--- src/rtl/miner_pkg.sv ---
// Shared miner types: nonce width and the latency-correction helper
// used by the compare stage, the golden nonce queue and the comm block.
package miner_pkg;

    localparam int NONCE_W = 32;

    typedef logic [NONCE_W-1:0] nonce_t;

    // Wraps mod 2^NONCE_W, so small nonces map to the top of the range.
    function automatic nonce_t correct_nonce(input nonce_t raw,
                                             input nonce_t offset);
        return raw - offset;
    endfunction

endpackage

--- src/rtl/sync_fifo_fwft.sv ---
// Synchronous first-word-fall-through FIFO with registered head,
// occupancy counter and flush; flush has priority over push/pop.
module sync_fifo_fwft #(
    parameter int W     = 32,
    parameter int DEPTH = 8,
    localparam int AW   = $clog2(DEPTH),
    localparam int LW   = AW + 1
) (
    input  logic          hash_clk,
    input  logic          reset,
    input  logic          push,
    input  logic [W-1:0]  push_data,
    input  logic          pop,
    input  logic          flush,
    output logic [W-1:0]  head,
    output logic          head_valid,
    output logic [LW-1:0] level,
    output logic          full,
    output logic          empty
);

    logic [W-1:0]  mem [DEPTH];
    logic [AW-1:0] rd_ptr;
    logic [AW-1:0] wr_ptr;
    logic [AW-1:0] rd_nxt;
    logic [LW-1:0] level_nxt;
    logic [W-1:0]  head_nxt;
    logic          push_ok;
    logic          pop_ok;

    assign full    = (level == LW'(DEPTH));
    assign empty   = (level == '0);
    assign pop_ok  = pop & ~empty;
    assign push_ok = push & (~full | pop_ok);
    assign rd_nxt  = rd_ptr + AW'(1);

    always_comb begin
        level_nxt = level + LW'(push_ok) - LW'(pop_ok);
        head_nxt  = head;
        // Head register mirrors mem[rd_ptr]; refresh it whenever the head moves.
        if (pop_ok) begin
            head_nxt = (level == LW'(1)) ? push_data : mem[rd_nxt];
        end else if (empty && push_ok) begin
            head_nxt = push_data;
        end
    end

    always_ff @(posedge hash_clk) begin
        if (!reset && !flush && push_ok) begin
            mem[wr_ptr] <= push_data;
        end
    end

    always_ff @(posedge hash_clk) begin
        if (reset || flush) begin
            rd_ptr     <= '0;
            wr_ptr     <= '0;
            level      <= '0;
            head       <= '0;
            head_valid <= 1'b0;
        end else begin
            if (push_ok) begin
                wr_ptr <= wr_ptr + AW'(1);
            end
            if (pop_ok) begin
                rd_ptr <= rd_nxt;
            end
            level      <= level_nxt;
            head       <= head_nxt;
            head_valid <= (level_nxt != '0);
        end
    end

endmodule

--- src/rtl/golden_nonce_queue.sv ---
// Buffers latency-corrected golden-ticket nonces for the comm block
// and counts hits lost to a full queue.
module golden_nonce_queue
    import miner_pkg::*;
#(
    parameter int     DEPTH        = 8,
    parameter nonce_t NONCE_OFFSET = 32'd0,
    parameter int     CNT_W        = 8,
    localparam int    LW           = $clog2(DEPTH) + 1
) (
    input  logic             hash_clk,
    input  logic             reset,
    input  logic             hit,
    input  nonce_t           hit_nonce,
    input  logic             flush,
    output logic             out_valid,
    output nonce_t           out_nonce,
    input  logic             out_ack,
    output logic [LW-1:0]    level,
    output logic [CNT_W-1:0] overflow_cnt
);

    logic full;
    logic empty;
    logic pop;
    logic drop;

    assign pop  = out_ack & ~empty & ~flush;
    // A hit lost to flush is intentional, not an overflow.
    assign drop = hit & full & ~pop & ~flush;

    sync_fifo_fwft #(
        .W     (NONCE_W),
        .DEPTH (DEPTH)
    ) u_fifo (
        .hash_clk   (hash_clk),
        .reset      (reset),
        .push       (hit & ~flush),
        .push_data  (correct_nonce(hit_nonce, NONCE_OFFSET)),
        .pop        (pop),
        .flush      (flush),
        .head       (out_nonce),
        .head_valid (out_valid),
        .level      (level),
        .full       (full),
        .empty      (empty)
    );

    always_ff @(posedge hash_clk) begin
        if (reset) begin
            overflow_cnt <= '0;
        end else if (drop && (overflow_cnt != '1)) begin
            overflow_cnt <= overflow_cnt + CNT_W'(1);
        end
    end

endmodule

--- config.mk ---
export PLATFORM = ihp-sg13g2
export DESIGN_NAME = golden_nonce_queue
export DESIGN_NICKNAME = d
export VERILOG_FILES = /design/src/rtl/miner_pkg.sv /design/src/rtl/sync_fifo_fwft.sv /design/src/rtl/golden_nonce_queue.sv
export SDC_FILE = /design/constraint.sdc
export NUM_CORES = 1
export LEC_CHECK = 0
export ABC_AREA = 1
export ABC_CLOCK_PERIOD_IN_PS = 1450
export BUFFER_PORTS_ARGS = -buffer_cell sg13g2_buf_4
export CORE_ASPECT_RATIO = 0.75
export CORE_MARGIN = 20
export CORE_UTILIZATION = 60
export DETAILED_ROUTE_END_ITERATION = 8
export PLACE_DENSITY = 0.9
export SLEW_MARGIN = 20
export SYNTH_ARGS = -nofsm -noshare
export SYNTH_HDL_FRONTEND = slang
export SYNTH_SLANG_ARGS = --single-unit
--- constraint.sdc ---
create_clock -name hash_clk -period 1.45 [get_ports hash_clk]
set_input_delay 0.29 -clock hash_clk [delete_from_list [all_inputs] [get_ports hash_clk]]
set_output_delay 0.29 -clock hash_clk [all_outputs]
set_load 0.03 [all_outputs]
==> results of run 1 <==
==> critical path, cell delays in order, from the launching register on <==
cell and delay, ns:
dfrbpq_1 0.24, nor2_1 0.09, buf_2 0.16, buf_2 0.16, nand2_1 0.05, nand4_1 0.20
o21ai_1 0.15, a21oi_1 0.07, nor3_1 0.10, nor2_1 0.05
==> through the flow <==
stage | setup TNS [ns] | setup WS (ns) | area (sq um) | instances
after floorplan | 0 | 0.201 | 27700 | 1803
after global placement | -0.0970 | -0.0183 | 29900 | 1987
after detailed placement | -0.439 | -0.0513 | 29900 | 1987
after CTS | 0 | 0.00239 | 32000 | 2037
after global routing | -0.0476 | -0.0248 | 32200 | 2045
final | 0 | 0.0439 | 32200 | 2045
==> power breakdown <==
group,internal [mW],switching (mW)
clock network,4.55,2.43
registers,12.2,0.198
logic,0.360,0.609
total,17.1,3.24
==> layout make-up <==
cell class,instances,share of cell area
clock buffer,50,0.0644
inverter,59,0.0108
multi-input combinational,1018,0.273
sequential,307,0.468
tie,307,0.0693
timing repair buffer,304,0.114
==> flip-flops by register name, indices dropped and copies added (netlist names) <==
| signal | cells |
|---|---|
| u_fifo.mem | 256 |
| u_fifo.head | 32 |
| overflow_cnt | 8 |
| u_fifo.level | 4 |
| u_fifo.rd_ptr | 3 |
| u_fifo.wr_ptr | 3 |
| u_fifo.head_valid | 1 |
==> metal layers <==
metal   vias to the layer above  wire length (microns)
Metal4                        9                   2880
Metal1                     6155                      -
Metal3                      534                  23800
Metal2                     5703                  28500
Metal5                        -                     71
==> kinds of logic after synthesis <==
family                 synth area share
AND/OR/NAND/NOR                   0.168
AO/OA/AOI/OAI                     0.172
flip-flops                        0.591
buffers and inverters            0.0652
XOR/XNOR                        0.00399
other                          0.000285
==> path summary, 6_finish.rpt <==
path                                        start           endpoint  cells past startpoint  slack, ns
worst max-delay path             u_fifo.rd_ptr[0]    u_fifo.head[15]                      9       0.04
worst min-delay path                        reset    overflow_cnt[5]                      2       0.14
worst max register to register   u_fifo.rd_ptr[0]    u_fifo.head[15]                      9       0.04
worst min register to register  u_fifo.mem[2][24]  u_fifo.mem[2][24]                      2       0.29
==> cell usage after synthesis <==
| library cell | n |
|---|---|
| nor3_1 | 21 |
| nand4_1 | 20 |
| nor2_2 | 2 |
| nand2_2 | 6 |
| buf_1 | 31 |
| o21ai_1 | 280 |
| buf_8 | 10 |
| a21oi_1 | 89 |
| nor2b_1 | 1 |
| nand3b_1 | 1 |
| buf_2 | 32 |
| a22oi_1 | 92 |
| inv_2 | 3 |
| buf_4 | 39 |
| a21o_1 | 1 |
| inv_1 | 53 |
| xnor2_1 | 6 |
| nand2b_1 | 4 |
| and2_1 | 23 |
| a21oi_2 | 1 |
| dfrbpq_1 | 307 |
| nor2_1 | 88 |
| xor2_1 | 1 |
| nand2_1 | 327 |
| nand3_1 | 52 |
| inv_4 | 3 |
| tiehi | 1 |
| nor3_2 | 1 |
| nor2b_2 | 2 |
==> timing repair <==
action                     4_1_cts  5_1_grt
setup endpoints to repair        0      108
setup buffers                    0        8
resized for setup                0       29
hold endpoints to repair         0        0
==> results.toml, run 1 <==
[outcome]
status = "finished clean"

[die]
rows = 46
die_area_sq_um = 60700
initial_core_util = 0.617
ioPinCount = 82
die_h_microns = 218
die_w_microns = 278
fp.coreArea_sq_um = 41300
taps = 0

[route]
routed_wl_microns = 55300
vias = 12400
firstDrtPassIters = 4
route.detailed.drc = 0
routedWlPerCell_microns = 27.0
antenna_left = 0
vias_per_cell = 6.06
drt_iter0_drc = 878

[worst_setup_path]
cp-end-kind = "flop"
crit_arrival_ns = 1.59
worstPathMaxFanout = 8
cp-start-kind = "flop"
crit_type = "flop to flop"
crit_required_ns = 1.64

[timing]
slew_headroom = 0.902
finalCriticalPeriod_ns = 1.41
fin_skew_ns = 0.00799
slew_violations = 0
holdWs_ns = 0.144
finalHoldViolCount = 0
setup_viol = 0
tightest_slew_ns = 0.245
drv_fanout = 0
max_freq_mhz = 711
post-route-period-util = 0.970

[clock_tree]
h-tree-depth = 3
path_clk_slew_ns = 0.03
clk-insertion-delay-late_ns = 0.31
cts-buffers-inserted = 48
cts_sinks = 307
holdBufCountCts = 0
clock_path_buffers = 3
cts_tree = "built"
cts-root-buf = "buf_8"

[power_and_ir_drop]
ir_drop_mv = 13.7
power_mw = 20.3
power.density_nw_per_um2 = 631
p_leak_nw = 827

[global_routing]
antenna_found_initial = 0
grt_usage = 0.117
grt_first_pass_wirelength_microns = 85700
metal2_usage = 0.294
grt.overflow.total = 0
grt_pass1_vias = 12300
top_usage_layer = "Metal2"
grtUsagemetal4 = 0.00468
grt_max_degree = 9
use_metal3 = 0.183

[finish]
mostFrequentLayoutCell = "nand2_1"
seq_area_sq_um = 15000
multi_input_area_sq_um = 8790
fillers = 1555
fin_util = 0.779
fin_nets = 2082
area_delta_synth_final_pct = 26.3
diodes = 0
final_cell_mix = "nand2_1, tiehi, dfrbpq_1"
layout-drive-gt1-share = 0.133

[yosys]
netlist.area_leader.share = 0.591
yosys.area.top_type = "dfrbpq_1"
yosysUniqueCellTypes = 29
yosys_register_bits = 307
yosysWarnings = 1
avgSynthCellArea_sq_um = 17.0
syn-instance-count = 1497
netlist_area_sq_um = 25500
yosys-top-cells-area = "dfrbpq_1, o21ai_1, nand2_1, a22oi_1, a21oi_1"
seq_area_frac_synth = 0.591

[placement]
dpl.hpwl_microns = 40400
portBuffers = 81
place_congestion = 0.504

[job]
drv_cap = 0

[worst_hold_path]
hold_class = "primary input to flop"
Note: power is estimated with default switching activity, not from simulation.
==> inputs of run 2 (changes only) <==
--- a/config.mk
+++ b/config.mk
@@ -6,7 +6,7 @@
 export NUM_CORES = 1
 export LEC_CHECK = 0
 export ABC_AREA = 1
-export ABC_CLOCK_PERIOD_IN_PS = 1450
+export ABC_CLOCK_PERIOD_IN_PS = 1700
 export BUFFER_PORTS_ARGS = -buffer_cell sg13g2_buf_4
 export CORE_ASPECT_RATIO = 0.75
 export CORE_MARGIN = 20
==> constraint.sdc (replaced) <==
create_clock -name hash_clk -period 1.7 [get_ports hash_clk]
set_input_delay 0.34 -clock hash_clk [delete_from_list [all_inputs] [get_ports hash_clk]]
set_output_delay 0.34 -clock hash_clk [all_outputs]
set_load 0.03 [all_outputs]
==> results.toml, run 2 (synthesis results as in run 1) <==
[timing]
slew_headroom = 0.807
grt_setup_unrepaired = "no"
worst_slack_ns = 0.125
fin_setup_tns_ns = 0
drv_fanout = 0
holdWs_ns = 0.183
finalHoldViolCount = 0
tightest_slew_ns = 0.484
max_freq_mhz = 635
setup_viol = 0
slew_violations = 0
finalCriticalPeriod_ns = 1.57
post-route-period-util = 0.926
fin_skew_ns = 0.0147

[placement]
dpl.hpwl_microns = 39800
place_ws_ns = 0.0430
portBuffers = 81
place_congestion = 0.506

[global_routing]
antenna_found_initial = 0
grt_first_pass_wirelength_microns = 83800
grt_usage = 0.115
grt_max_degree = 9
grt.overflow.total = 0
grt_pass1_vias = 12100

[route]
routed_wl_microns = 53800
metal4_length_microns = 2600
wl_metal2_microns = 28100
antenna_left = 0
vias = 12300
firstDrtPassIters = 5
vias_per_cell = 6.04
wl_metal3_microns = 23100
drt_iter0_drc = 735
routedWlPerCell_microns = 26.5
route.detailed.drc = 0

[power_and_ir_drop]
combPwrFrac = 0.047
swShare = 0.160
p_leak_nw = 841
ir_drop_mv = 8.27
power_mw = 17.3
clkPwrFrac = 0.345
power.density_nw_per_um2 = 550
power.internal_mw = 14.5
seq_power_share = 0.609
switching_power_mw = 2.76

[finish]
fin_nets = 2068
largest_reg_flops = 256
diodes = 0
layout-drive-gt1-share = 0.0975
regMostFlops = "u_fifo.mem"
fin_util = 0.761
top_regs = "u_fifo.mem x256, u_fifo.head x32, overflow_cnt x8"
final_cell_mix = "nand2_1, dfrbpq_1, tiehi"
mostFrequentLayoutCell = "nand2_1"
area_delta_synth_final_pct = 23.4

[die]
ioPinCount = 82
die_area_sq_um = 60700
taps = 0
initial_core_util = 0.617
die_w_microns = 278
die_h_microns = 218
rows = 46
fp.coreArea_sq_um = 41300

[clock_tree]
cts_sinks = 307
clock_path_buffers = 3
path_clk_slew_ns = 0.03
h-tree-depth = 3
cts-resized-gates = 0
cts-root-buf = "buf_8"
cts-buffers-inserted = 48
post-cts-setup-buffer-count = 0
cts_tree = "built"
holdBufCountCts = 0
clk-insertion-delay-late_ns = 0.31

[worst_setup_path]
crit_type = "flop to flop"
cp-start-kind = "flop"
cp-end-kind = "flop"
path_cells = "nand2_1 -> xnor2_1 -> inv_1 -> buf_1 -> nand3_1 -> nand3_1 -> a21oi_1"
crit_required_ns = 1.88
crit_arrival_ns = 1.75
critPathMaxStageDelay_ns = 0.40
cpMostUsedCell = "nand3_1"
worstPathMaxFanout = 7
cp_slowest_cell = "xnor2_1"

[outcome]
status = "finished clean"

[job]
drv_cap = 0

[worst_hold_path]
hold_class = "primary input to flop"
[run 2: cell count changes in the layout (fill, tap and decap cells not counted), sizes merged]
cell and change:
buf -14
[run 2: power by group through the flow]
stage	Clock [mW]	Combinational, mW	Sequential, mW
6_report	5.97	0.807	10.5
5_1_grt	6.22	0.893	10.6
4_1_cts	5.97	0.779	10.5
3_5_place_dp	0	0.764	10.6
3_3_place_gp	0	0.726	10.6
2_1_floorplan	0	0.481	10.6
[run 2: metal layers]
metal	global-route usage	vias to the layer above	share of wire
Metal5	0	-	0.00087
Metal4	0.00170	4	0.048
Metal3	0.177	437	0.43
Metal2	0.294	5709	0.52
Metal1	-	6112	-
[run 2: worst max-delay path, delay by kind of cell (launching register included)]
family                    cells  cell delay (ns)
AOI/OAI and AO/OA             1             0.10
DFF                           1             0.21
xor gates and xnor gates      1             0.40
and+or+nand+nor               3             0.35
buffers and inverters         2             0.37
[run 2: layout make-up]
cell class / instances / area [sq um]
fill: 1662 / 9870
clock buffer: 50 / 2070
multi-input combinational: 1018 / 8770
sequential: 307 / 15000
timing repair buffer: 290 / 3000
tie: 307 / 2230
inverter: 59 / 343
[run 2: path summary, 6_finish.rpt]
path / startpoint / to / slack, ns / cells past startpoint
setup / recovery: u_fifo.rd_ptr[0] / u_fifo.head[27] / 0.13 / 7
hold / removal: reset / overflow_cnt[5] / 0.18 / 2
setup reg to reg: u_fifo.rd_ptr[0] / u_fifo.head[27] / 0.13 / 7
hold reg to reg: u_fifo.mem[1][15] / u_fifo.mem[1][15] / 0.29 / 2
[run 2: per-stage QoR]
| step | instance area, sq um | cells |
|---|---|---|
| 6_report | 31400 | 2031 |
| 5_1_grt | 31400 | 2031 |
| 4_1_cts | 31400 | 2031 |
| 3_5_place_dp | 29400 | 1981 |
| 3_3_place_gp | 29400 | 1981 |
| 2_1_floorplan | 27700 | 1803 |
==> inputs of run 3 (changes only) <==
--- a/config.mk
+++ b/config.mk
@@ -6,13 +6,13 @@
 export NUM_CORES = 1
 export LEC_CHECK = 0
 export ABC_AREA = 1
-export ABC_CLOCK_PERIOD_IN_PS = 1700
+export ABC_CLOCK_PERIOD_IN_PS = 1900
 export BUFFER_PORTS_ARGS = -buffer_cell sg13g2_buf_4
 export CORE_ASPECT_RATIO = 0.75
 export CORE_MARGIN = 20
-export CORE_UTILIZATION = 60
+export CORE_UTILIZATION = 52
 export DETAILED_ROUTE_END_ITERATION = 8
-export PLACE_DENSITY = 0.9
+export PLACE_DENSITY = 0.81
 export SLEW_MARGIN = 20
 export SYNTH_ARGS = -nofsm -noshare
 export SYNTH_HDL_FRONTEND = slang
==> constraint.sdc (replaced) <==
create_clock -name hash_clk -period 1.9 [get_ports hash_clk]
set_input_delay 0.38 -clock hash_clk [delete_from_list [all_inputs] [get_ports hash_clk]]
set_output_delay 0.38 -clock hash_clk [all_outputs]
set_load 0.03 [all_outputs]
==> results.toml, run 3 (synthesis results as in run 1) <==
[outcome]
status = "finished clean"

[timing]
tightest_slew_ns = 0.301
slew_headroom = 0.880
fin_setup_tns_ns = 0
max_freq_mhz = 610
slew_violations = 0
holdWs_ns = 0.236
finalHoldViolCount = 0
fin_skew_ns = 0.00877
finalCriticalPeriod_ns = 1.64
post-route-period-util = 0.862
drv_fanout = 0
grt_setup_unrepaired = "no"
setup_viol = 0

[global_routing]
grt_usage = 0.0972
grt.overflow.total = 0
grt_pass1_vias = 12000
antenna_found_initial = 0
grt_first_pass_wirelength_microns = 80800
grt_max_degree = 9

[placement]
dp_cells = 1967
place_congestion = 0.521
dpl.hpwl_microns = 39400
portBuffers = 81

[finish]
regMostFlops = "u_fifo.mem"
top_regs = "u_fifo.mem x256, u_fifo.head x32, overflow_cnt x8"
fin_nets = 2054
area_delta_synth_final_pct = 22.9
final_cell_mix = "nand2_1, dfrbpq_1, tiehi"
mostFrequentLayoutCell = "nand2_1"
layout-drive-gt1-share = 0.0907
fin_util = 0.662
fin_cells = 2017
diodes = 0
largest_reg_flops = 256

[power_and_ir_drop]
ir_drop_mv = 32.3
power.density_nw_per_um2 = 493
power.internal_mw = 13.0
combPwrFrac = 0.046
switching_power_mw = 2.43
seq_power_share = 0.610
clkPwrFrac = 0.344
swShare = 0.157
p_leak_nw = 1190

[clock_tree]
post-cts-setup-buffer-count = 0
clock_path_buffers = 3
cts-buffers-inserted = 48
cts-root-buf = "buf_8"
holdBufCountCts = 0
path_clk_slew_ns = 0.03
h-tree-depth = 3
cts-resized-gates = 0
cts_tree = "built"
cts_sinks = 307
clk-insertion-delay-late_ns = 0.30

[die]
die_w_microns = 296
initial_core_util = 0.539
taps = 0
die_h_microns = 232
fp.coreArea_sq_um = 47300
ioPinCount = 82
rows = 49
die_area_sq_um = 68500

[route]
drt_iter0_drc = 631
routedWlPerCell_microns = 25.7
antenna_left = 0
vias_per_cell = 5.84
wl_metal2_microns = 26000
vias = 11800
wl_metal3_microns = 24100
metal4_length_microns = 1600
route.detailed.drc = 0
firstDrtPassIters = 5
routed_wl_microns = 51800

[worst_setup_path]
crit_required_ns = 2.05
cp-start-kind = "flop"
crit_type = "flop to flop"
crit_arrival_ns = 1.79
cp-end-kind = "flop"
worstPathMaxFanout = 8

[worst_hold_path]
hold_class = "primary input to flop"

[job]
drv_cap = 0
[run 3: cell types whose count changed in the layout (fill, tap and decap cells not counted)]
| cell | previous run | this run |
|---|---|---|
| buf_2 | 26 | 15 |
| buf_4 | 94 | 90 |
| buf_1 | 160 | 161 |
[run 3: final cells by class]
class                   count  area [sq um]
fillers                  2271         16000
flip-flops and latches    307         15000
multi-input cells        1018          8770
repair buffers            276          2850
tie cells                 307          2230
clock buffers              50          2070
inverters                  59           343
[run 3: critical path: stages, from the launching register on]
cell	delay, ns
dfrbpq_1	0.27
nor2_2	0.08
nand3_1	0.07
nand2_2	0.13
inv_4	0.07
nand2_2	0.07
nor2_2	0.09
nand3_1	0.20
buf_1	0.20
buf_1	0.17
o21ai_1	0.14
[run 3: power groups by stage]
stage	logic [mW]	registers, mW	clock network (mW)
3_5_place_dp	0.684	9.49	0
4_1_cts	0.691	9.42	5.34
5_1_grt	0.790	9.44	5.57
3_3_place_gp	0.657	9.47	0
6_report	0.707	9.42	5.32
2_1_floorplan	0.430	9.46	0
[run 3: metrics by stage]
stage	instance area, sq um	setup WS, ns	total power [mW]
final	31300	0.262	15.4
after global routing	31300	0.0686	15.8
after CTS	31300	0.254	15.4
after detailed placement	29200	0.0954	10.2
after global placement	29200	0.179	10.1
after floorplan	27700	0.617	9.89
[run 3: per-layer routing]
layer	GRT usage	share of wire	vias up
Metal5	0	0.00079	-
Metal4	0.000375	0.031	6
Metal3	0.165	0.47	319
Metal2	0.230	0.50	5384
Metal1	-	-	6079
[run 3: worst paths after layout]
check,cells after the start,slack [ns],end,startpoint
min,2,0.24,overflow_cnt[5],reset
max reg2reg,10,0.26,u_fifo.mem[5][4],u_fifo.level[1]
min reg2reg,2,0.29,u_fifo.mem[5][6],u_fifo.mem[5][6]
max,10,0.26,u_fifo.mem[5][4],u_fifo.level[1]
